==> src/rtl/pong_round_if.sv <==
// ============================================================================
// Module : pong_round_if
// Brief  : Frame/point/button inputs and score/overlay outputs of the Pong
//          round controller, grouped with source-side and controller modports.
// Rev    : 1.0  initial release
// ============================================================================
`default_nettype none

interface pong_round_if;
    logic       fsync;
    logic       point_p1;
    logic       point_p2;
    logic       start;
    logic       obj_rst;
    logic       game_over;
    logic [3:0] p1_score;
    logic [3:0] p2_score;
    logic [1:0] winner;
    logic       serve_dir;
    logic [1:0] state;

    modport master (
        output fsync, point_p1, point_p2, start,
        input  obj_rst, game_over, p1_score, p2_score, winner, serve_dir, state
    );

    modport slave (
        input  fsync, point_p1, point_p2, start,
        output obj_rst, game_over, p1_score, p2_score, winner, serve_dir, state
    );
endinterface

`default_nettype wire

==> src/rtl/pong_round_ctrl.sv <==
// ============================================================================
// Module : pong_round_ctrl
// Brief  : Pong match sequencer (serve hold, play, point pause, match over),
//          frame-counted timing, score registers and overlay/reset control.
//          Optional macro SERVE_ALTERNATE_EN: alternate serve direction each point.
// Rev    : 1.0  initial release
// ============================================================================
`default_nettype none

module pong_round_ctrl #(
    parameter int SERVE_FRAMES = 32,
    parameter int PAUSE_FRAMES = 128,
    parameter int WIN_SCORE    = 9,
    parameter int CW           = 8
) (
    input  wire logic   pixel_clk,
    input  wire logic   rst,
    pong_round_if.slave bus
);

    typedef enum logic [1:0] {
        S_SERVE      = 2'd0,
        S_PLAY       = 2'd1,
        S_POINT      = 2'd2,
        S_MATCH_OVER = 2'd3
    } state_t;

    localparam logic [CW-1:0] c_SERVE_LAST = CW'(SERVE_FRAMES - 1);
    localparam logic [CW-1:0] c_PAUSE_LAST = CW'(PAUSE_FRAMES - 1);
    localparam logic [CW-1:0] c_CNT_MAX    = {CW{1'b1}};
    localparam logic [3:0]    c_WIN        = 4'(WIN_SCORE);

    state_t        r_state;
    logic [CW-1:0] r_cnt;
    logic          r_start_q;
    logic          r_obj_rst;
    logic          r_game_over;
    logic [3:0]    r_p1;
    logic [3:0]    r_p2;
    logic [1:0]    r_winner;
    logic          r_serve_dir;

    logic [CW-1:0] w_cnt_inc;
    logic          w_start_rise;
    logic          w_dir_p1;
    logic          w_dir_p2;

    assign w_cnt_inc    = (r_cnt == c_CNT_MAX) ? r_cnt : r_cnt + CW'(1);
    assign w_start_rise = bus.start & ~r_start_q;

`ifdef SERVE_ALTERNATE_EN
    assign w_dir_p1 = ~r_serve_dir;
    assign w_dir_p2 = ~r_serve_dir;
`else
    // Serve toward whoever just lost the point.
    assign w_dir_p1 = 1'b0;
    assign w_dir_p2 = 1'b1;
`endif

    always_ff @(posedge pixel_clk) begin
        if (rst) begin
            r_state     <= S_SERVE;
            r_cnt       <= '0;
            r_start_q   <= 1'b0;
            r_obj_rst   <= 1'b1;
            r_game_over <= 1'b0;
            r_p1        <= 4'd0;
            r_p2        <= 4'd0;
            r_winner    <= 2'd0;
            r_serve_dir <= 1'b0;
        end else begin
            r_start_q <= bus.start;
            case (r_state)
                S_SERVE: begin
                    if (bus.fsync) begin
                        if (r_cnt == c_SERVE_LAST) begin
                            r_state     <= S_PLAY;
                            r_cnt       <= '0;
                            r_obj_rst   <= 1'b0;
                            r_game_over <= 1'b0;
                        end else begin
                            r_cnt <= w_cnt_inc;
                        end
                    end
                end
                S_PLAY: begin
                    // Simultaneous misses are a dead ball: re-serve, nobody scores.
                    if (bus.point_p1 && bus.point_p2) begin
                        r_state   <= S_SERVE;
                        r_cnt     <= '0;
                        r_obj_rst <= 1'b1;
                    end else if (bus.point_p1) begin
                        if (r_p1 != c_WIN) r_p1 <= r_p1 + 4'd1;
                        r_serve_dir <= w_dir_p1;
                        r_state     <= S_POINT;
                        r_cnt       <= '0;
                        r_obj_rst   <= 1'b1;
                        r_game_over <= 1'b1;
                    end else if (bus.point_p2) begin
                        if (r_p2 != c_WIN) r_p2 <= r_p2 + 4'd1;
                        r_serve_dir <= w_dir_p2;
                        r_state     <= S_POINT;
                        r_cnt       <= '0;
                        r_obj_rst   <= 1'b1;
                        r_game_over <= 1'b1;
                    end
                end
                S_POINT: begin
                    if (bus.fsync) begin
                        if (r_cnt == c_PAUSE_LAST) begin
                            r_cnt <= '0;
                            if (r_p1 == c_WIN) begin
                                r_winner <= 2'd1;
                                r_state  <= S_MATCH_OVER;
                            end else if (r_p2 == c_WIN) begin
                                r_winner <= 2'd2;
                                r_state  <= S_MATCH_OVER;
                            end else begin
                                r_state     <= S_SERVE;
                                r_game_over <= 1'b0;
                            end
                        end else begin
                            r_cnt <= w_cnt_inc;
                        end
                    end
                end
                S_MATCH_OVER: begin
                    if (w_start_rise) begin
                        r_p1        <= 4'd0;
                        r_p2        <= 4'd0;
                        r_winner    <= 2'd0;
                        r_state     <= S_SERVE;
                        r_cnt       <= '0;
                        r_game_over <= 1'b0;
                        r_obj_rst   <= 1'b1;
                    end
                end
                default: begin
                    r_state     <= S_SERVE;
                    r_cnt       <= '0;
                    r_obj_rst   <= 1'b1;
                    r_game_over <= 1'b0;
                end
            endcase
        end
    end

    assign bus.obj_rst   = r_obj_rst;
    assign bus.game_over = r_game_over;
    assign bus.p1_score  = r_p1;
    assign bus.p2_score  = r_p2;
    assign bus.winner    = r_winner;
    assign bus.serve_dir = r_serve_dir;
    assign bus.state     = r_state;

endmodule

`default_nettype wire

==> src/flat_wrapper.sv <==
// flat-port wrapper written by rule: the top's interface ports become plain ports
module pong_round_ctrl_flat 
#(
    parameter int SERVE_FRAMES = 32,
    parameter int PAUSE_FRAMES = 128,
    parameter int WIN_SCORE    = 9,
    parameter int CW           = 8
)
  (pixel_clk, rst, bus_fsync, bus_point_p1, bus_point_p2, bus_start, bus_obj_rst, bus_game_over, bus_p1_score, bus_p2_score, bus_winner, bus_serve_dir, bus_state);
  pong_round_if bus_i ();
  input  wire logic pixel_clk;
  input  wire logic rst;
  input wire logic [$bits(bus_i.fsync)-1:0] bus_fsync;
  input wire logic [$bits(bus_i.point_p1)-1:0] bus_point_p1;
  input wire logic [$bits(bus_i.point_p2)-1:0] bus_point_p2;
  input wire logic [$bits(bus_i.start)-1:0] bus_start;
  output wire logic [$bits(bus_i.obj_rst)-1:0] bus_obj_rst;
  output wire logic [$bits(bus_i.game_over)-1:0] bus_game_over;
  output wire logic [$bits(bus_i.p1_score)-1:0] bus_p1_score;
  output wire logic [$bits(bus_i.p2_score)-1:0] bus_p2_score;
  output wire logic [$bits(bus_i.winner)-1:0] bus_winner;
  output wire logic [$bits(bus_i.serve_dir)-1:0] bus_serve_dir;
  output wire logic [$bits(bus_i.state)-1:0] bus_state;
  assign bus_i.fsync = bus_fsync;
  assign bus_i.point_p1 = bus_point_p1;
  assign bus_i.point_p2 = bus_point_p2;
  assign bus_i.start = bus_start;
  assign bus_obj_rst = bus_i.obj_rst;
  assign bus_game_over = bus_i.game_over;
  assign bus_p1_score = bus_i.p1_score;
  assign bus_p2_score = bus_i.p2_score;
  assign bus_winner = bus_i.winner;
  assign bus_serve_dir = bus_i.serve_dir;
  assign bus_state = bus_i.state;
  pong_round_ctrl #(.SERVE_FRAMES(SERVE_FRAMES), .PAUSE_FRAMES(PAUSE_FRAMES), .WIN_SCORE(WIN_SCORE), .CW(CW)) u_core (.pixel_clk(pixel_clk), .rst(rst), .bus(bus_i));
endmodule
==> config.mk <==
export PLATFORM = asap7
export DESIGN_NAME = pong_round_ctrl_flat
export DESIGN_NICKNAME = d
export VERILOG_FILES = /design/src/rtl/pong_round_if.sv /design/src/rtl/pong_round_ctrl.sv /design/src/flat_wrapper.sv
export SDC_FILE = /design/constraint.sdc
export NUM_CORES = 1
export LEC_CHECK = 0
export BUFFER_PORTS_ARGS = -buffer_cell BUFx3_ASAP7_75t_R
export CORE_ASPECT_RATIO = 0.9
export CORE_MARGIN = 1.2
export CORE_UTILIZATION = 40
export CORNER = WC
export DETAILED_ROUTE_END_ITERATION = 16
export GPL_TIMING_DRIVEN = 0
export PLACE_DENSITY = 0.6
export RECOVER_POWER = 25
export SLEW_MARGIN = 0
export SYNTH_ARGS = -nofsm -noshare
export SYNTH_HDL_FRONTEND = slang
export SYNTH_SLANG_ARGS = --single-unit
==> constraint.sdc <==
# times in ps, capacitances in fF
create_clock -name pixel_clk -period 610 [get_ports pixel_clk]
set_input_delay 30.5 -clock pixel_clk [delete_from_list [all_inputs] [get_ports pixel_clk]]
set_output_delay 30.5 -clock pixel_clk [all_outputs]
set_load 5 [all_outputs]
==> metrics, run 1 <==
Die W 10.3 um; area grow syn2layout 15.1%; Seq/Total Area, Yosys 0.308; final wirelength 454 um; final RePlAce weighted congestion 0.540; GR Overflow Total 0; first drt pass iteration count 2; element type at the critical path start flop; clock sink count 24; synthesized net count 200; wire length of the first global-routing pass 735 um; Slowest-stage cell, CP DFFHQNx1; CP required 663 ps; class of the worst hold path in2reg; CTS resizes 0; post-DR vias/cell 6.70; Core Footprint 53.2 sq um; input/output buffers 20; number of global-route vias before repair 1,656; Placed Cells 264; layout cell share with drive strength beyond 1 0.365; CP Max Fanout 6; routed length per instance 1.69 um; top-level I/O count 21; Max-Slew Margin vs Limit 0.705; Hold WS 12.2 ps; fin nets 227; # DRC 0; Reg clk slew, reported paths 63 ps; critical path arrival 508 ps; Max Fclk 2200 MHz; pin count of the biggest net entering global routing 13; RSZ-0062 raised after global routing false; Syn Area/Cell 0.117 sq um; final hold viol count 0; Tmin final 455 ps; Critical Path Max Stage Delay 120 ps; actual slew at the worst max-slew pin 94.3 ps; total number of vias 1,803; root buffer cell BUFx2; gr usage total 0.0565; maximum clock insertion buffer count 2; CP cell instances OR5x1 -> OR4x1 -> NAND2x1 -> AND5x1 -> AO21x1; FP Rows 25; worst vdd ir 0.791 mV; Final Setup Violations 0; die area 98.8 sq um; Final Skew 7.88 ps; CTS Buf Count 3; Pwr Density 2850 mW/mm^2; H-tree levels 1; Critical Path Source u_core.r_cnt[1]; critical hold path startpoint bus_start; Setup CP Type reg2reg; worst reg2reg path startpoint u_core.r_cnt[1]; 1st-iter DRT viols 28; post-route ant nets 0; leakage 345 nW; Clock Latency Late Sink 74 ps; synth unique cells 31; CTS tree built; number of register bits inferred by synthesis 24; setup repair bufs after CTS 0; DP HPWL 346 um; MaxCap Viol Count 0; cell count after synthesis 194; n_diodes 0; Syn Std Cell Area 22.7 sq um; CP endpoint kind flop; Die H 9.55 um; Fin Setup TNS 0 ps; final worst path period share 0.746; synth warn 1; Cell Count, Final, Fillers Out 269; outcome completed; max-slew violation count 0; Starting Density 0.427
path summary, 6_finish.rpt:
| check | to | slack (ps) | cells past startpoint |
|---|---|---|---|
| worst max-delay path | u_core.bus.winner[0] | 155 | 5 |
| worst min register to register | u_core.bus.game_over | 92 | 1 |
| worst min-delay path | u_core.r_start_q | 12 | 3 |
| worst max register to register | u_core.bus.winner[0] | 155 | 5 |
synthesized netlist by cell type, drive strengths merged:
| master | n | area (sq um) |
|---|---|---|
| AND5 | 4 | 0.467 |
| OA21 | 11 | 1.12 |
| AND2 | 9 | 0.787 |
| OR5 | 2 | 0.248 |
| BUF | 16 | 1.25 |
| OA211 | 6 | 0.700 |
| AND3 | 7 | 0.612 |
| NAND2 | 6 | 0.525 |
| OR4 | 5 | 0.539 |
| AOI221 | 2 | 0.408 |
| NOR2 | 17 | 1.49 |
| INV | 28 | 1.22 |
| NAND3 | 1 | 0.160 |
| OA33 | 1 | 0.146 |
| DFFHQN | 24 | 7.00 |
| AOI21 | 3 | 0.350 |
| AO32 | 4 | 0.467 |
| AO21 | 12 | 1.06 |
| AOI211 | 2 | 0.350 |
| AO31 | 1 | 0.233 |
| OR2 | 5 | 0.437 |
| OR3 | 12 | 1.05 |
| OA31 | 2 | 0.437 |
| OAI21 | 8 | 0.933 |
| AND4 | 4 | 0.408 |
| NOR3 | 2 | 0.321 |
cell families after synthesis:
kind of cell	synth area share
buffers and inverters	0.109
AO/OA/AOI/OAI	0.273
AND/OR/NAND/NOR	0.310
flip-flops	0.308
critical path: cells and delay by family (launching register included):
kind / cells / cell delay, ps
DFF: 1 / 120
and+or+nand+nor: 4 / 285
AOI/OAI and AO/OA: 1 / 27
registers in the layout, summed over array words and instances, names as in the netlist:
register and count:
u_core.r_start_q 1, u_core.bus.p2_score 4, u_core.bus.serve_dir 1, u_core.bus.p1_score 4, u_core.bus.winner 2, u_core.r_cnt 8, u_core.bus.state 2, u_core.bus.game_over 1
u_core.bus.obj_rst 1
layout by cell type, fill, tap and decap left out, types with 2 or more instances in the layout:
master / n
NOR2x1: 17
AND2x2: 9
OR4x1: 3
OA31x2: 2
NAND2x1: 6
DFFHQNx1: 24
NOR3x1: 2
AO21x1: 11
OA211x2: 6
AOI221x1: 2
AOI211x1: 2
AOI21x1: 3
AND3x1: 7
BUFx2: 28
AO32x1: 4
BUFx3: 12
OAI21x1: 8
OR2x2: 5
INVx1: 28
OA21x2: 11
OR4x2: 2
AND4x1: 4
AND5x1: 4
OR3x1: 12
metrics by stage:
| step | setup WS, ps | power [mW] | util | cell area [sq um] |
|---|---|---|---|---|
| after floorplan | 176 | 0.0571 | - | 22.7 |
| final | 155 | 0.0746 | 0.492 | 26.2 |
| after global routing | 141 | 0.0769 | 0.492 | 26.2 |
| after CTS | 155 | 0.0751 | 0.494 | 26.3 |
| after global placement | 161 | 0.0612 | 0.487 | 25.9 |
| after detailed placement | 163 | 0.0614 | 0.487 | 25.9 |
area by class of cell:
| class | count | area [sq um] |
|---|---|---|
| inverter | 28 | 1.22 |
| multi-input combinational | 126 | 13.3 |
| sequential | 24 | 7.00 |
| fill | 303 | 27.0 |
| clock buffer | 3 | 0.219 |
| tap | 50 | 1.46 |
| timing repair buffer | 22 | 1.76 |
| buffer | 16 | 1.25 |
power breakdown:
| group | internal (mW) | switching [mW] | leakage (nW) |
|---|---|---|---|
| clock network | 0.00400 | 0.0108 | 2.83 |
| logic | 0.00822 | 0.0109 | 280 |
| registers | 0.0390 | 0.00137 | 62.4 |
| total | 0.0512 | 0.0231 | 345 |
layer usage:
layer / vias up / wire length, um / GRT usage
M1: 724 / - / -
M2: 973 / 199 / 0.130
M3: 87 / 212 / 0.111
M4: 19 / 29 / 0.0205
M5: 0 / 12 / 0.0117
M6: 0 / 0 / 0
M7: - / 0 / 0
what timing repair did:
action | CTS | global route
endpoints found under the hold margin | 2 | 0
endpoints found under the setup margin | 0 | 0
hold buffers | 2 | 0
Note: power is estimated with default switching activity, not from simulation.
==> run 2: changes to the inputs <==
--- a/config.mk
+++ b/config.mk
@@ -5,6 +5,7 @@
 export SDC_FILE = /design/constraint.sdc
 export NUM_CORES = 1
 export LEC_CHECK = 0
+export ABC_AREA = 1
 export BUFFER_PORTS_ARGS = -buffer_cell BUFx3_ASAP7_75t_R
 export CORE_ASPECT_RATIO = 0.9
 export CORE_MARGIN = 1.2
@@ -12,7 +13,7 @@
 export CORNER = WC
 export DETAILED_ROUTE_END_ITERATION = 16
 export GPL_TIMING_DRIVEN = 0
-export PLACE_DENSITY = 0.6
+export PLACE_DENSITY = 0.62
 export RECOVER_POWER = 25
 export SLEW_MARGIN = 0
 export SYNTH_ARGS = -nofsm -noshare
==> constraint.sdc (replaced) <==
# times in ps, capacitances in fF
create_clock -name pixel_clk -period 395 [get_ports pixel_clk]
set_input_delay 19.75 -clock pixel_clk [delete_from_list [all_inputs] [get_ports pixel_clk]]
set_output_delay 19.75 -clock pixel_clk [all_outputs]
set_load 5 [all_outputs]
==> metrics, run 2 <==
routed length per instance 1.46 um; Hold WS 10.9 ps; area grow syn2layout 20.8%; Async S/R FF share, synth 0; H-tree levels 1; maximum clock insertion buffer count 2; MaxCap Viol Count 0; most flop-heavy register u_core.r_cnt; first drt pass iteration count 3; GR Overflow Total 0; Placed Cells 282; cell count after synthesis 208; pin count of the biggest net entering global routing 14; Die H 9.89 um; Tmin final 385 ps; Reg clk slew, reported paths 69 ps; critical path arrival 448 ps; CP endpoint kind flop; synth unique cells 28; dpl cell area 28.3 sq um; final worst path period share 0.974; post-route ant nets 0; Max Fclk 2600 MHz; Cell Count, Final, Fillers Out 303; max reg flops 8; number of global-route vias before repair 1,634; CTS Buf Count 3; post-DR vias/cell 5.83; max-slew violation count 0; Clock Latency Late Sink 75 ps; CTS tree built; total number of vias 1,768; DP HPWL 344 um; clock sink count 24; ys flop type DFFHQNx1; leakage 431 nW; element type at the critical path start flop; top post-synthesis cells by count NAND2x1, DFFHQNx1, INVx1, AOI21x1, NOR2x1; Pwr Density 3200 mW/mm^2; final instance area 30.1 sq um; actual slew at the worst max-slew pin 104 ps; outcome completed; commonest non-fill, non-tap cell in the layout NAND2x1; Final Skew 7.60 ps; Core Footprint 60.2 sq um; root buffer cell BUFx2; 1st-iter DRT viols 28; Die W 10.7 um; Fin Setup TNS 0 ps; final hold viol count 0; final wirelength 442 um; # DRC 0; commonest non-fill, non-tap cells in the layout NAND2x1, BUFx2, INVx1, DFFHQNx1, AOI21x1; n_diodes 0; top-level I/O count 21; layout cell share with drive strength beyond 1 0.329; fin nets 256; synth warn 1; class of the worst hold path in2reg; Max-Slew Margin vs Limit 0.675; top-area cell type share of the netlist area 0.281; Seq/Total Area, Yosys 0.281; Final Total Pwr 96.4 uW; synthesized net count 214; final RePlAce weighted congestion 0.539; input/output buffers 20; Syn Std Cell Area 24.9 sq um; Syn Area/Cell 0.120 sq um; RSZ-0062 raised after global routing true; worst vdd ir 0.991 mV; Starting Density 0.414; Setup CP Type reg2reg; Final Setup Violations 0; CP required 459 ps; Synth area leader DFFHQNx1; number of register bits inferred by synthesis 24; die area 106 sq um; gr usage total 0.0542; CP Max Fanout 4; FP Rows 27; top-count cell post-synth NAND2x1; wire length of the first global-routing pass 729 um; synth top area cells DFFHQNx1, NAND2x1, AOI21x1, OAI21x1, NOR2x1
-- run 2: changes by cell type in the layout (fill, tap and decap cells not counted), sizes merged, moves of 6 or more --
cell	before	now
AOI21	3	21
OA211	6	0
NOR2	17	25
OR3	12	4
NAND2	6	35
OAI21	8	16
-- run 2: metrics by stage --
step	utilization	setup WS, ps
global placement	0.470	-29.7
CTS	0.493	2.97
finish	0.500	10.4
floorplan	-	1.39
global route	0.500	-0.882
detailed placement	0.470	-28.2
-- run 2: final timing paths --
kind              slack, ps                   end               start  depth (start not counted)
setup / recovery         10       u_core.r_cnt[1]     u_core.r_cnt[0]                          7
hold / removal           11  u_core.bus.game_over        bus_point_p1                          4
setup reg to reg         10       u_core.r_cnt[1]     u_core.r_cnt[0]                          7
hold reg to reg          89    u_core.bus.obj_rst  u_core.bus.obj_rst                          3
-- run 2: worst max-delay path, cell delays in order, from the launching register on --
cell and delay, ps:
DFFHQNx1 103, NOR2x1 43, NAND2x1 35, NOR2x1 42, NAND2x1 46, NAND2x1 36, OA21x2 38, AND2x2 28
-- run 2: metal layers --
layer,wire length [um],track usage,vias to the layer above
M1,-,-,747
M2,204,0.130,949
M3,202,0.101,57
M4,21,0.0131,15
M5,15,0.0193,0
M6,0,0,0
M7,0,0,-
-- run 2: cell families (layout without fill, tap and decap cells) --
| family | count (synthesis) | in the layout | share of synthesized area |
|---|---|---|---|
| xor gates and xnor gates | 4 | 4 | 0.0257 |
| DFF | 24 | 24 | 0.281 |
| buffers and inverters | 37 | 78 | 0.0884 |
| and+or+nand+nor | 81 | 81 | 0.332 |
| AOI/OAI and AO/OA | 62 | 62 | 0.273 |
-- run 2: report_power, final --
group | switching (mW) | internal [mW] | total, mW
sequential | 0.000394 | 0.0570 | 0.0574
clock | 0.0181 | 0.00975 | 0.0278
combinational | 0.00609 | 0.00465 | 0.0111
-- run 2: final cells by class --
class / instances / area [sq um]
Tap cell: 54 / 1.57
Timing Repair Buffer: 37 / 3.06
Sequential cell: 24 / 7.00
Inverter: 32 / 1.62
Clock buffer: 4 / 0.335
Multi-Input combinational cell: 147 / 15.9
Fill cell: 349 / 30.1
Buffer: 5 / 0.598
-- run 2: what timing repair did --
action,4_1_cts,5_1_grt
pin swaps,1,4
setup buffers,6,5
hold buffers,6,0
hold endpoints to repair,6,0
setup endpoints to repair,15,9
resized for setup,0,6
==> run 3: changes to the inputs <==
--- a/config.mk
+++ b/config.mk
@@ -13,7 +13,7 @@
 export CORNER = WC
 export DETAILED_ROUTE_END_ITERATION = 16
 export GPL_TIMING_DRIVEN = 0
-export PLACE_DENSITY = 0.62
+export PLACE_DENSITY = 0.6
 export RECOVER_POWER = 25
 export SLEW_MARGIN = 0
 export SYNTH_ARGS = -nofsm -noshare
==> constraint.sdc (replaced) <==
# times in ps, capacitances in fF
create_clock -name pixel_clk -period 454 [get_ports pixel_clk]
set_input_delay 22.7 -clock pixel_clk [delete_from_list [all_inputs] [get_ports pixel_clk]]
set_output_delay 22.7 -clock pixel_clk [all_outputs]
set_load 5 [all_outputs]
==> metrics, run 3 (synthesized netlist as in run 2, its figures left out) <==
max reg flops 8; worst vdd ir 0.927 mV; CP required 509 ps; CTS tree built; Post-CTS Hold Buffers 6; maximum clock insertion buffer count 2; 1st-iter DRT viols 39; Cell Count, Final, Fillers Out 292; MaxCap Viol Count 0; RSZ-0062 raised after global routing false; class of the worst hold path in2reg; area grow syn2layout 16.0%; Die H 9.89 um; DP HPWL 338 um; max-slew violation count 0; die area 106 sq um; commonest non-fill, non-tap cells in the layout NAND2x1, INVx1, DFFHQNx1; post-DR vias/cell 5.76; routed length per instance 1.47 um; Max Fclk 2320 MHz; gr usage total 0.0536; Final Setup Violations 0; final worst path period share 0.951; Reg clk slew, reported paths 70 ps; Filler Cell Count 359; Starting Density 0.414; final wirelength 428 um; Clock Latency Late Sink 76 ps; root buffer cell BUFx2; pin count of the biggest net entering global routing 14; pre-CTS setup slack 30.3 ps; setup ws final 22.1 ps; Pwr Density 2890 mW/mm^2; element type at the critical path start flop; Hold WS 10.1 ps; top-level I/O count 21; outcome completed; CP Max Fanout 9; number of global-route vias before repair 1,605; first drt pass iteration count 2; fin nets 245; Final Skew 7.74 ps; wire length of the first global-routing pass 730 um; setup repair bufs after CTS 0; critical path arrival 487 ps; H-tree levels 1; CTS Buf Count 3; CTS resizes 0; Placed Cells 282; final RePlAce weighted congestion 0.544; GR Overflow Total 0; Fin Setup TNS 0 ps; # DRC 0; Die W 10.7 um; n_diodes 0; clock sink count 24; Core Footprint 60.2 sq um; actual slew at the worst max-slew pin 106 ps; Setup CP Type reg2reg; post-route ant nets 0; layout cell share with drive strength beyond 1 0.282; CP endpoint kind flop; total number of vias 1,683; most flop-heavy register u_core.r_cnt; final hold viol count 0; R2R setup slack 22 ps; final core occ 0.480; FP Rows 27; commonest non-fill, non-tap cell in the layout NAND2x1; input/output buffers 20; Tmin final 432 ps; Max-Slew Margin vs Limit 0.669; leakage 399 nW
## run 3: changes by cell type in the layout (fill, tap and decap cells not counted), sizes merged
cell / previous run / this run
BUF: 46 / 35
## run 3: layout make-up
| type | instances | area, sq um | share of cell area |
|---|---|---|---|
| well taps | 54 | 1.57 | 0.0545 |
| plain buffers | 5 | 0.627 | 0.0217 |
| clock buffers | 4 | 0.335 | 0.0116 |
| repair buffers | 26 | 2.10 | 0.0727 |
| multi-input cells | 147 | 15.7 | 0.544 |
| flip-flops and latches | 24 | 7.00 | 0.242 |
| inverters | 32 | 1.55 | 0.0535 |
## run 3: final timing paths
kind	from	end	depth (start not counted)
setup / recovery	u_core.bus.state[1]	u_core.r_cnt[5]	8
hold / removal	bus_fsync	u_core.r_cnt[2]	4
setup reg to reg	u_core.bus.state[1]	u_core.r_cnt[5]	8
hold reg to reg	u_core.bus.obj_rst	u_core.bus.obj_rst	3
## run 3: routing by layer
layer | vias to the layer above | track usage | routed length [um]
M1 | 725 | - | -
M2 | 892 | 0.131 | 196
M3 | 53 | 0.0965 | 191
M4 | 13 | 0.0189 | 26
M5 | 0 | 0.0146 | 13
M6 | 0 | 0 | 0
M7 | - | 0 | 0
## run 3: worst max-delay path: stages (launching register included)
cell	delay [ps]
DFFHQNx1	133
NOR2x2	65
OAI21x1	44
AND3x1	55
BUFx6f	34
INVx2	18
NOR2x2	22
NAND2x1	19
AOI21x1	18
## run 3: power breakdown
| part | switching (mW) | total, mW | internal, mW |
|---|---|---|---|
| Clock | 0.0161 | 0.0245 | 0.00848 |
| Combinational | 0.00504 | 0.00892 | 0.00354 |
| Sequential | 0.000359 | 0.0500 | 0.0496 |
## run 3: stage by stage
step	cell area (sq um)	power [mW]
finish	28.9	0.0835
global route	28.9	0.0858
CTS	29.0	0.0840
detailed placement	28.2	0.0605
global placement	28.2	0.0605
floorplan	24.9	0.0583
